===== src/rtl/cpu_pkg.sv =====
// cpu_pkg: shared definitions for the accumulator CPU control path.
//   - short (mode 0) and long (mode 1) opcode encodings
//   - ALU function codes driven by the sequencer
//   - sequencer state enumeration and decoded-instruction enumeration
//   - decode_op(): maps IR[15:12] to a decoded instruction class
package cpu_pkg;

  localparam int ADDR_W = 12;

  // Short opcodes, op[3] = 0, encoded in op[2:0]
  localparam logic [2:0] OP_STA = 3'b001;
  localparam logic [2:0] OP_LDA = 3'b010;
  localparam logic [2:0] OP_CLA = 3'b011;
  localparam logic [2:0] OP_COM = 3'b100;
  localparam logic [2:0] OP_JMP = 3'b101;

  // Long opcodes, op[3] = 1, full 4-bit code
  localparam logic [3:0] OP_ADD = 4'b1000;
  localparam logic [3:0] OP_BAN = 4'b1100;
  localparam logic [3:0] OP_SHR = 4'b1101;
  localparam logic [3:0] OP_CSL = 4'b1110;
  localparam logic [3:0] OP_STP = 4'b1111;

  // ALU function codes
  localparam logic [3:0] ALU_CLA = 4'b0000;
  localparam logic [3:0] ALU_COM = 4'b0001;
  localparam logic [3:0] ALU_SHR = 4'b0010;
  localparam logic [3:0] ALU_CSL = 4'b0011;
  localparam logic [3:0] ALU_ADD = 4'b0100;
  localparam logic [3:0] ALU_STA = 4'b0101;
  localparam logic [3:0] ALU_LDA = 4'b0110;
  localparam logic [3:0] ALU_BAN = 4'b0111;
  localparam logic [3:0] ALU_JMP = 4'b1111;

  typedef enum logic [2:0] {
    S_FETCH, S_DECODE, S_OPRD, S_OPWR, S_EXEC, S_HALT
  } state_t;

  typedef enum logic [3:0] {
    I_ILL, I_STA, I_LDA, I_CLA, I_COM, I_JMP,
    I_ADD, I_BAN, I_SHR, I_CSL, I_STP
  } instr_t;

  function automatic instr_t decode_op(input logic [3:0] op);
    instr_t r;
    r = I_ILL;
    if (!op[3]) begin
      case (op[2:0])
        OP_STA:  r = I_STA;
        OP_LDA:  r = I_LDA;
        OP_CLA:  r = I_CLA;
        OP_COM:  r = I_COM;
        OP_JMP:  r = I_JMP;
        default: r = I_ILL;
      endcase
    end else begin
      case (op)
        OP_ADD:  r = I_ADD;
        OP_BAN:  r = I_BAN;
        OP_SHR:  r = I_SHR;
        OP_CSL:  r = I_CSL;
        OP_STP:  r = I_STP;
        default: r = I_ILL;
      endcase
    end
    return r;
  endfunction

endpackage


===== src/rtl/cpu_sequencer.sv =====
// cpu_sequencer: multi-cycle control FSM for the accumulator CPU.
// Steps each instruction through FETCH/DECODE/OPRD|OPWR/EXEC, drives the
// datapath write strobes and ALU code, and runs a req/ack memory handshake
// with a timeout watchdog.
// Ports:
//   clk, rst        clock, synchronous active-high reset
//   start           restart pulse, only honoured in HALT
//   op              IR[15:12]; acc_neg = ACC sign bit; mem_ack = memory done
//   mem_req/mem_we/addr_sel             memory request controls
//   ir_we/mdr_we/pc_we/pc_sel/acc_we    datapath strobes; alu_op = ALU code
//   halted, illegal, bus_err            status (flags sticky until restart)
//   instr_cnt       retired-instruction counter (wraps)
module cpu_sequencer
  import cpu_pkg::*;
#(
  parameter bit AUTO_START = 1'b1,
  parameter int TIMEOUT    = 16,
  parameter int CNT_W      = 16
) (
  input  logic             clk,
  input  logic             rst,
  input  logic             start,
  input  logic [3:0]       op,
  input  logic             acc_neg,
  input  logic             mem_ack,
  output logic             mem_req,
  output logic             mem_we,
  output logic             addr_sel,
  output logic             ir_we,
  output logic             mdr_we,
  output logic             pc_we,
  output logic             pc_sel,
  output logic             acc_we,
  output logic [3:0]       alu_op,
  output logic             halted,
  output logic             illegal,
  output logic             bus_err,
  output logic [CNT_W-1:0] instr_cnt
);

  // Wait counter only has to reach TIMEOUT-1: the timeout fires in the
  // cycle that would have taken it to TIMEOUT.
  localparam int WAIT_W = (TIMEOUT > 1) ? $clog2(TIMEOUT) : 1;
  localparam logic [WAIT_W-1:0] WAIT_LAST = WAIT_W'((TIMEOUT > 0) ? TIMEOUT - 1 : 0);

  state_t            state_q, state_d;
  logic              illegal_q, illegal_d;
  logic              bus_err_q, bus_err_d;
  logic [CNT_W-1:0]  cnt_q, cnt_d;
  logic [WAIT_W-1:0] wait_q, wait_d;
  logic              retire;
  logic              mem_state;
  logic              timeout_hit;
  instr_t            instr;

  always_comb instr = decode_op(op);

  assign mem_state   = (state_q == S_FETCH) || (state_q == S_OPRD) || (state_q == S_OPWR);
  // An ack in the timeout cycle wins, hence the !mem_ack term.
  assign timeout_hit = (TIMEOUT != 0) && mem_state && !mem_ack && (wait_q == WAIT_LAST);

  always_comb begin
    state_d   = state_q;
    illegal_d = illegal_q;
    bus_err_d = bus_err_q;
    retire    = 1'b0;
    // Counter is zero outside a stalled memory cycle, so every memory
    // state is entered with a cleared count.
    wait_d    = '0;
    if (mem_state && !mem_ack) wait_d = wait_q + WAIT_W'(1);

    case (state_q)
      S_FETCH: begin
        if (mem_ack) state_d = S_DECODE;
        else if (timeout_hit) begin
          state_d   = S_HALT;
          bus_err_d = 1'b1;
        end
      end
      S_DECODE: begin
        case (instr)
          I_LDA, I_ADD: state_d = S_OPRD;
          I_STA:        state_d = S_OPWR;
          I_STP: begin
            state_d = S_HALT;
            retire  = 1'b1;
          end
          I_ILL: begin
            state_d   = S_HALT;
            illegal_d = 1'b1;
          end
          default:      state_d = S_EXEC;
        endcase
      end
      S_OPRD: begin
        if (mem_ack) state_d = S_EXEC;
        else if (timeout_hit) begin
          state_d   = S_HALT;
          bus_err_d = 1'b1;
        end
      end
      S_OPWR: begin
        if (mem_ack) begin
          state_d = S_FETCH;
          retire  = 1'b1;
        end else if (timeout_hit) begin
          state_d   = S_HALT;
          bus_err_d = 1'b1;
        end
      end
      S_EXEC: begin
        state_d = S_FETCH;
        retire  = 1'b1;
      end
      S_HALT: begin
        if (start) begin
          state_d   = S_FETCH;
          illegal_d = 1'b0;
          bus_err_d = 1'b0;
        end
      end
      default: state_d = S_HALT;
    endcase

    cnt_d = cnt_q + CNT_W'(retire);
  end

  always_ff @(posedge clk) begin
    if (rst) begin
      state_q   <= AUTO_START ? S_FETCH : S_HALT;
      illegal_q <= 1'b0;
      bus_err_q <= 1'b0;
      cnt_q     <= '0;
      wait_q    <= '0;
    end else begin
      state_q   <= state_d;
      illegal_q <= illegal_d;
      bus_err_q <= bus_err_d;
      cnt_q     <= cnt_d;
      wait_q    <= wait_d;
    end
  end

  // Strobes decode the registered state; ir_we/mdr_we follow mem_ack.
  // Reset masks every strobe so an in-flight access cannot complete.
  always_comb begin
    mem_req  = 1'b0;
    mem_we   = 1'b0;
    addr_sel = 1'b0;
    ir_we    = 1'b0;
    mdr_we   = 1'b0;
    pc_we    = 1'b0;
    pc_sel   = 1'b0;
    acc_we   = 1'b0;
    alu_op   = ALU_CLA;
    if (!rst) begin
      case (state_q)
        S_FETCH: begin
          mem_req = 1'b1;
          ir_we   = mem_ack;
        end
        S_DECODE: pc_we = 1'b1;
        S_OPRD: begin
          mem_req  = 1'b1;
          addr_sel = 1'b1;
          mdr_we   = mem_ack;
        end
        S_OPWR: begin
          mem_req  = 1'b1;
          mem_we   = 1'b1;
          addr_sel = 1'b1;
          alu_op   = ALU_STA;
        end
        S_EXEC: begin
          case (instr)
            I_CLA: begin acc_we = 1'b1; alu_op = ALU_CLA; end
            I_COM: begin acc_we = 1'b1; alu_op = ALU_COM; end
            I_SHR: begin acc_we = 1'b1; alu_op = ALU_SHR; end
            I_CSL: begin acc_we = 1'b1; alu_op = ALU_CSL; end
            I_ADD: begin acc_we = 1'b1; alu_op = ALU_ADD; end
            I_LDA: begin acc_we = 1'b1; alu_op = ALU_LDA; end
            I_JMP: begin pc_we = 1'b1; pc_sel = 1'b1; alu_op = ALU_JMP; end
            I_BAN: begin pc_we = acc_neg; pc_sel = 1'b1; alu_op = ALU_BAN; end
            default: ;
          endcase
        end
        default: ;
      endcase
    end
  end

  assign halted    = (state_q == S_HALT);
  assign illegal   = illegal_q;
  assign bus_err   = bus_err_q;
  assign instr_cnt = cnt_q;

endmodule


===== config.mk =====
export PLATFORM = ihp-sg13g2
export DESIGN_NAME = cpu_sequencer
export DESIGN_NICKNAME = d
export VERILOG_FILES = /design/src/rtl/cpu_pkg.sv /design/src/rtl/cpu_sequencer.sv
export SDC_FILE = /design/constraint.sdc
export NUM_CORES = 1
export LEC_CHECK = 0
export ABC_CLOCK_PERIOD_IN_PS = 3200
export BUFFER_PORTS_ARGS = -buffer_cell sg13g2_buf_2
export CAP_MARGIN = 5
export CORE_MARGIN = 22
export CORE_UTILIZATION = 30
export DETAILED_ROUTE_END_ITERATION = 8
export GPL_ROUTABILITY_DRIVEN = 0
export PLACE_DENSITY_LB_ADDON = 0.15
export SYNTH_ARGS = -nofsm -noshare
export SYNTH_HDL_FRONTEND = slang
export SYNTH_SLANG_ARGS = --single-unit

===== constraint.sdc =====
create_clock -name clk -period 3.2 [get_ports clk]
set_input_delay 0.16 -clock clk [delete_from_list [all_inputs] [get_ports clk]]
set_output_delay 0.16 -clock clk [all_outputs]
set_load 0.02 [all_outputs]

Word level (Yosys, flattened, before mapping)

Cells that the tools add are included.
Widths: inputs -> output; s select.

Equal/unequal tests: 30
Add/subtract/negate cells: 2
Bitwise logic cells: 1
Reductions and logical operators: 18
Mux-type cells: 41

Operator list:

| kind                | number |
|---|---|
| $eq 4x4->1 const B  | 9 |
| $pmux 4 s7          | 1 |
| $mux 1              | 23 |
| $pmux 4 s5          | 1 |
| $pmux 3 s6          | 1 |
| $add 16x1->16       | 1 |
| $eq 4x3->1 const B  | 4 |
| $mux 3              | 5 |
| $pmux 3 s5          | 1 |
| $eq 3x2->1 const B  | 4 |
| $eq 3x3->1 const B  | 4 |
| $reduce_or 2->1     | 5 |
| $pmux 3 s3          | 1 |
| $eq 4x2->1 const B  | 2 |
| $mux 4              | 2 |
| $pmux 1 s2          | 4 |
| $pmux 4 s2          | 1 |
| $eq 3x1->1 const B  | 2 |
| $reduce_or 6->1     | 1 |
| $add 4x1->4 const B | 1 |
| $eq 4x1->1 const B  | 1 |
| $logic_not 4->1     | 1 |
| $ne 2x1->1 const B  | 2 |
| $ne 2x2->1 const B  | 2 |
| 10 further kinds    | 13 |

Bits in registers: 25
Output and inout port bits: 31
Word-level logic and storage cells: 97
Input bits: 9

Longest topological paths before layout

Gate-level depths: netlist of run 1.

Word-level depth: 8
Gate-level depth with buffers: 7
Gate-level depth less buffers: 5

Worst setup path before layout of run 1

No wires, ideal clock.

Kind: register to register
Start: register state_q[0]
End: register cnt_q[11], in the netlist instr_cnt[11]
Cell stages (with the launch flop): 7
Library setup time: 126 ps
Setup slack: 1985 ps
Path buffers: 1
Clock period less this slack: 1215 ps
Data required time: 3074 ps
Arrival time: 1089 ps
Path through: dfrbpq_1 > nor2b_2 > nand3_1 > a21o_2 > buf_8 > or3_1 > a21oi_1

Word-level cells in the longest chain between the ends: 3
Elaborated cells on any way between the ends: 5
Classes of those cells: add/sub: 1; eq/ne: 3; mux: 1

RTL lines:

| element                            | line                 | RTL |
|---|---|---|
| start, declared                    | cpu_sequencer.sv:46  | `state_t state_q, state_d;` |
| start signal, assigned             | cpu_sequencer.sv:130 | `state_q <= AUTO_START ? S_FETCH : S_HALT;` |
| start signal, assigned             | cpu_sequencer.sv:136 | `state_q <= state_d;` |
| $eq 3x3->1 (tied with other cells) | cpu_sequencer.sv:72  | `case (state_q)` |
| $pmux 1 s3 *                       | cpu_sequencer.sv:72  |  |
| $add 16x1->16 *                    | cpu_sequencer.sv:125 | `cnt_d = cnt_q + CNT_W'(retire);` |
| end signal, assigned               | cpu_sequencer.sv:139 | `cnt_q <= cnt_d;` |
| end, declared                      | cpu_sequencer.sv:49  | `logic [CNT_W-1:0] cnt_q, cnt_d;` |

Every way passes the cells marked *; elsewhere a longest branch is shown, timed or not.
A chain may end at the register's enable or synchronous reset.

Final worst setup path of run 1

Start: register state_q[1]
End: output port pc_we

Word-level cells in the longest chain between the ends: 3
Elaborated cells on any way between the ends: 4
Classes of those cells: eq/ne: 2; mux: 2

RTL lines:

| element                                  | line                 | RTL |
|---|---|---|
| $eq 3x3->1 or $eq 3x1->1 (tied branches) | cpu_sequencer.sv:157 | `case (state_q)` |
| $pmux 1 s2 *                             | cpu_sequencer.sv:157 |  |
| $mux 1 *                                 | cpu_sequencer.sv:156 | `if (!rst) begin` |
| end, declared                            | cpu_sequencer.sv:31  | `output logic pc_we,` |

Marked as above.

==> flow_summary.ini, run 1 <==
[die]
n_tap_cell = 0
std_cell_rows = 26
chipWidth_microns = 143
die_area_sq_mm = 0.0206
start_util_pct = 30.4
pin_count = 40
core_area_sq_mm = 0.00977
fp.dieH_microns = 143

[logic_synthesis]
synthSimpleGateAreaFrac_pct = 30.7
synth_commonest_cells = dfrbpq_1, nor2_1, a21oi_1, o21ai_1, nand2_1
synth_comb_area_leader = simple AND/OR/NAND/NOR gates
synth-main-ff-cell = dfrbpq_1
synthXorXnorAreaFrac_pct = 3.42
syn_inst = 206
ys_seq_area_share_pct = 41.3
synth.area.mux_share_pct = 1.28
yosys-top-cells-area = dfrbpq_1, a21oi_1, nor2_1
synth.distinct_cells = 36
ys_seq_elements = 25
syn_area_sq_mm = 0.00297
yosysTopAreaCellShare_pct = 41.3
avgSynthCellArea_sq_um = 14.4
synth_most_common_cell = dfrbpq_1
yosys_warnings = 1
synth_compound_area_share_pct = 16.3
yosys.area.top_type = dfrbpq_1

[clocking]
cts_setup_buffers = 0
clk_latency_ns = 0.20
cts_tree = built
cts.sinks = 25
cts_made_buffers = 5
root_buffer = buf_4
path_clk_slew_ns = 0.05
cts_resized = 0
holdBufCountCts = 0
clk_path_buf_depth = 2
htree_levels = 2

[critical_path]
endpoint_kind = primary output
r2r_end = instr_cnt[9]
timing.rr.start = state_q[2]
start_kind = register
crit_fanout = 7
cp_cell_sequence = buf_1 > nor2_1 > nand3b_1 > or3_1 > nand2_1 > buf_2
cp.required_ns = 3.04
r2r_slack_ns = 1.77
worstRegToRegCells = 7
path_class = register to primary output
crit_slowest_cell = nand3b_1
arrival_ns = 1.30
max_stage_delay_ns = 0.31

[layout]
syn_to_final_growth_pct = 19.6
num-nets-final = 286
num_antenna_cells = 0
post-route-cell-area_sq_mm = 0.00355
drive_gt1_share_pct = 18.3
fin_cells = 278

[power]
p_sw_mw = 0.115
switching_share_pct = 18.3
p_int_mw = 0.514
max-vdd-ir-drop_mv = 1.18
leakagePower_nw = 396
power.density_mw_per_mm2 = 177
p_clk_share_pct = 21.0
comb_power_share_pct = 10.1
seqPwrFrac_pct = 68.9

[run]
maxCapViolations = 0

[timing]
relSlewSlack_pct = 87.5
fmax_mhz = 684
hold_viol_final = 0
rsz0062_at_grt = false
final_max_slew_viol_count = 0
finalCritPeriodShare_pct = 45.7
min_period_ns = 1.46
setup_viol = 0
finalSetupTns_ns = 0
worstMarginPinSlew_ns = 0.314
clock_skew_ns = 0.00556
drv_fanout = 0

[placement]
dpl.cell_count = 270
place_area_sq_mm = 0.00346
io_buffers = 39
hpwl_microns = 4770

[drt]
vias = 1568
via_per_inst = 5.64
wirelength_microns = 5910
drtIter0Drc = 70
dr.pass1.iters = 4
ant_nets = 0
avgRoutedWirePerCell_microns = 21.3
wl_metal2_microns = 3010
drc = 0
wl_metal3_microns = 2820
route.metal4.wl_microns = 84
highest_layer = Metal4

[min_path]
worstHoldPathCells = 3
hp-class = input pin to register
holdPathEnd = state_q[1]
hold_start = rst

[grt]
grt_overflow = 0
first_global_vias = 1616
antenna_found_initial = 0
grt_max_degree = 9
grt_pass1_wl_microns = 9660
track_usage_pct = 4.17

[outcome]
status = completed
-- worst max-delay path: cells and delay by family, from the launching register on --
family | cells | cell delay [ns]
and+or+nand+nor | 4 | 0.68
DFF | 1 | 0.19
buffers and inverters | 2 | 0.23
-- flip-flops by register name (all words and copies together) (netlist names) --
name       count
illegal        1
state_q        3
bus_err        1
instr_cnt     16
wait_q         4
-- kinds of logic after synthesis --
| kind of cell | after synthesis |
|---|---|
| flops | 25 |
| xor+xnor | 7 |
| compound gates | 48 |
| other cells | 1 |
| buf+inv | 25 |
| mux | 2 |
| simple gates | 98 |
-- power by group through the flow --
stage	logic (mW)	clock network [mW]	registers, mW
6_report	0.0637	0.132	0.433
4_1_cts	0.0639	0.141	0.433
5_1_grt	0.0724	0.152	0.433
3_3_place_gp	0.0647	0	0.439
3_5_place_dp	0.0637	0	0.439
2_1_floorplan	0.0445	0	0.439
-- cell type report --
class                           instances  area, sq um
Fill cell                             662         6210
Multi-Input combinational cell        155         1540
Sequential cell                        25         1220
Timing Repair Buffer                   51          441
Tie cell                               25          181
Inverter                               14         78.0
Clock buffer                            5         72.6
Clock inverter                          3         16.3
-- how the worst max path moves through the flow --
stage	slack, ns	to	start	depth (start not counted)
global route	1.61	alu_op[3]	state_q[1]	5
detailed placement	1.75	instr_cnt[9]	op[0]	7
CTS	1.71	pc_we	state_q[1]	6
global placement	1.78	instr_cnt[9]	op[0]	7
finish	1.74	pc_we	state_q[1]	6
floorplan	1.99	instr_cnt[11]	state_q[0]	6
-- stage by stage --
| step | power (mW) | hold slack, ns | util, % | setup slack (ns) |
|---|---|---|---|---|
| floorplan | 0.483 | 0.281 | - | 1.99 |
| global placement | 0.504 | 0.302 | 35.5 | 1.78 |
| detailed placement | 0.503 | 0.301 | 35.5 | 1.75 |
| CTS | 0.637 | 0.221 | 36.4 | 1.71 |
| global route | 0.657 | 0.236 | 36.4 | 1.61 |
| finish | 0.629 | 0.236 | 36.4 | 1.74 |
-- cell usage in the layout (no fill, tap or decap), drive strengths merged, types with 5 or more instances in the layout --
cell	instances
buf	56
or3	8
a21o	6
nor2	21
nand3	12
o21ai	16
and2	5
tiehi	25
nand2	15
inv	17
nor3	8
dfrbpq	25
a21oi	21
nor2b	9
-- layer usage --
metal	track usage, %	vias to the layer above
Metal5	0	-
Metal3	6.88	15
Metal2	10.2	695
Metal4	0	0
Metal1	-	858
No activity file was read; power rests on OpenSTA's default activity.
==> run 2, diff against run 1 <==
Settings changed: ABC_CLOCK_PERIOD_IN_PS 3200 to 1200.
Clock period 3.2 ns to 1.2 ns, I/O delays scaled along.
==> flow_summary.ini, run 2 (synthesis results as in run 1) <==
[timing]
worstMarginPinSlew_ns = 0.231
hold_slack_ns = 0.0439
finalCritPeriodShare_pct = 94.6
min_period_ns = 1.14
drv_fanout = 0
setup_viol = 0
rsz0062_at_grt = true
finalSetupTns_ns = 0
hold_viol_final = 0
final_max_slew_viol_count = 0
clock_skew_ns = 0.00372
relSlewSlack_pct = 90.8
fmax_mhz = 881
fin_ws_ns = 0.0648

[grt]
grt_max_degree = 9
antenna_found_initial = 0
first_global_vias = 1595
track_usage_pct = 4.15
grt_pass1_wl_microns = 9500
grt_overflow = 0

[critical_path]
endpoint_kind = register
start_kind = register
cp.required_ns = 1.27
path_class = register to register
crit_fanout = 8
r2r_slack_ns = 0.06
arrival_ns = 1.20

[power]
p_clk_share_pct = 20.8
switching_share_pct = 18.0
p_int_mw = 1.38
power.density_mw_per_mm2 = 455
p_sw_mw = 0.303
leakagePower_nw = 388
total_power_mw = 1.68
max-vdd-ir-drop_mv = 5.93
seqPwrFrac_pct = 68.9
comb_power_share_pct = 10.3

[clocking]
holdBufCountCts = 0
cts.sinks = 25
htree_levels = 2
cts_tree = built
cts_made_buffers = 5
path_clk_slew_ns = 0.05
root_buffer = buf_4
clk_path_buf_depth = 2
clk_latency_ns = 0.19

[drt]
avgRoutedWirePerCell_microns = 20.0
wirelength_microns = 5890
dr.pass1.iters = 4
ant_nets = 0
vias = 1549
via_per_inst = 5.27
drtIter0Drc = 46
drc = 0

[layout]
syn_to_final_growth_pct = 24.3
regArea_sq_mm = 0.00123
largest_reg_flops = 16
mostFrequentLayoutCell = buf_2
n_fill_cell = 660
num_antenna_cells = 0
num-nets-final = 302
post-route-cell-area_sq_mm = 0.00369
final_cell_mix = buf_2, tiehi, buf_1, dfrbpq_1, nor2_1
drive_gt1_share_pct = 19.7
multi_input_area_sq_mm = 0.00155
fin_cells = 294
fin_util_pct = 37.8

[die]
std_cell_rows = 26
pin_count = 40
n_tap_cell = 0
core_area_sq_mm = 0.00977
die_area_sq_mm = 0.0206
start_util_pct = 30.4
chipWidth_microns = 143
fp.dieH_microns = 143

[min_path]
hp-class = input pin to register

[outcome]
status = completed

[placement]
place_area_sq_mm = 0.00356
preCtsSetupSlack_ns = 0.0643
hpwl_microns = 4810
io_buffers = 39
dpl.cell_count = 283

[run]
maxCapViolations = 0
## run 2: cell count changes in the layout (fill, tap and decap cells not counted), sizes merged
cell | before | now
buf | 56 | 72
## run 2: final timing paths
check,endpoint,startpoint,cells after the start
setup / recovery,instr_cnt[7],instr_cnt[1],6
hold / removal,bus_err,rst,2
setup reg to reg,instr_cnt[7],instr_cnt[1],6
hold reg to reg,illegal,illegal,2
## run 2: cell type report
cell class | count | share of cell area (%)
Sequential cell | 25 | 33.3
Timing Repair Buffer | 67 | 15.4
Multi-Input combinational cell | 155 | 41.9
Inverter | 14 | 2.11
Clock buffer | 5 | 1.97
Clock inverter | 3 | 0.442
Tie cell | 25 | 4.92
## run 2: layer usage
layer | vias up | wire length, microns | track usage [%]
Metal5 | - | 0 | 0
Metal2 | 649 | 3180 | 10.3
Metal4 | 0 | 86 | 0.0934
Metal1 | 884 | - | -
Metal3 | 16 | 2620 | 6.64
## run 2: repair_timing
item / 4_1_cts / 5_1_grt
endpoints found under the setup margin: 4 / 9
resized for setup: 2 / 4
pin swaps: 0 / 2
setup buffers: 0 / 3
## run 2: power by group through the flow
| stage | logic [mW] | clock network, mW | registers, mW |
|---|---|---|---|
| 3_5_place_dp | 0.172 | 0 | 1.17 |
| 6_report | 0.173 | 0.349 | 1.16 |
| 3_3_place_gp | 0.173 | 0 | 1.17 |
| 4_1_cts | 0.173 | 0.370 | 1.16 |
| 5_1_grt | 0.196 | 0.404 | 1.16 |
| 2_1_floorplan | 0.119 | 0 | 1.17 |
## run 2: worst max-delay path, cell delays in order (launching register included)
cell	delay, ns
dfrbpq_1	0.19
nand3_1	0.18
or2_1	0.15
a21o_2	0.18
buf_4	0.11
or3_1	0.13
a21oi_1	0.07
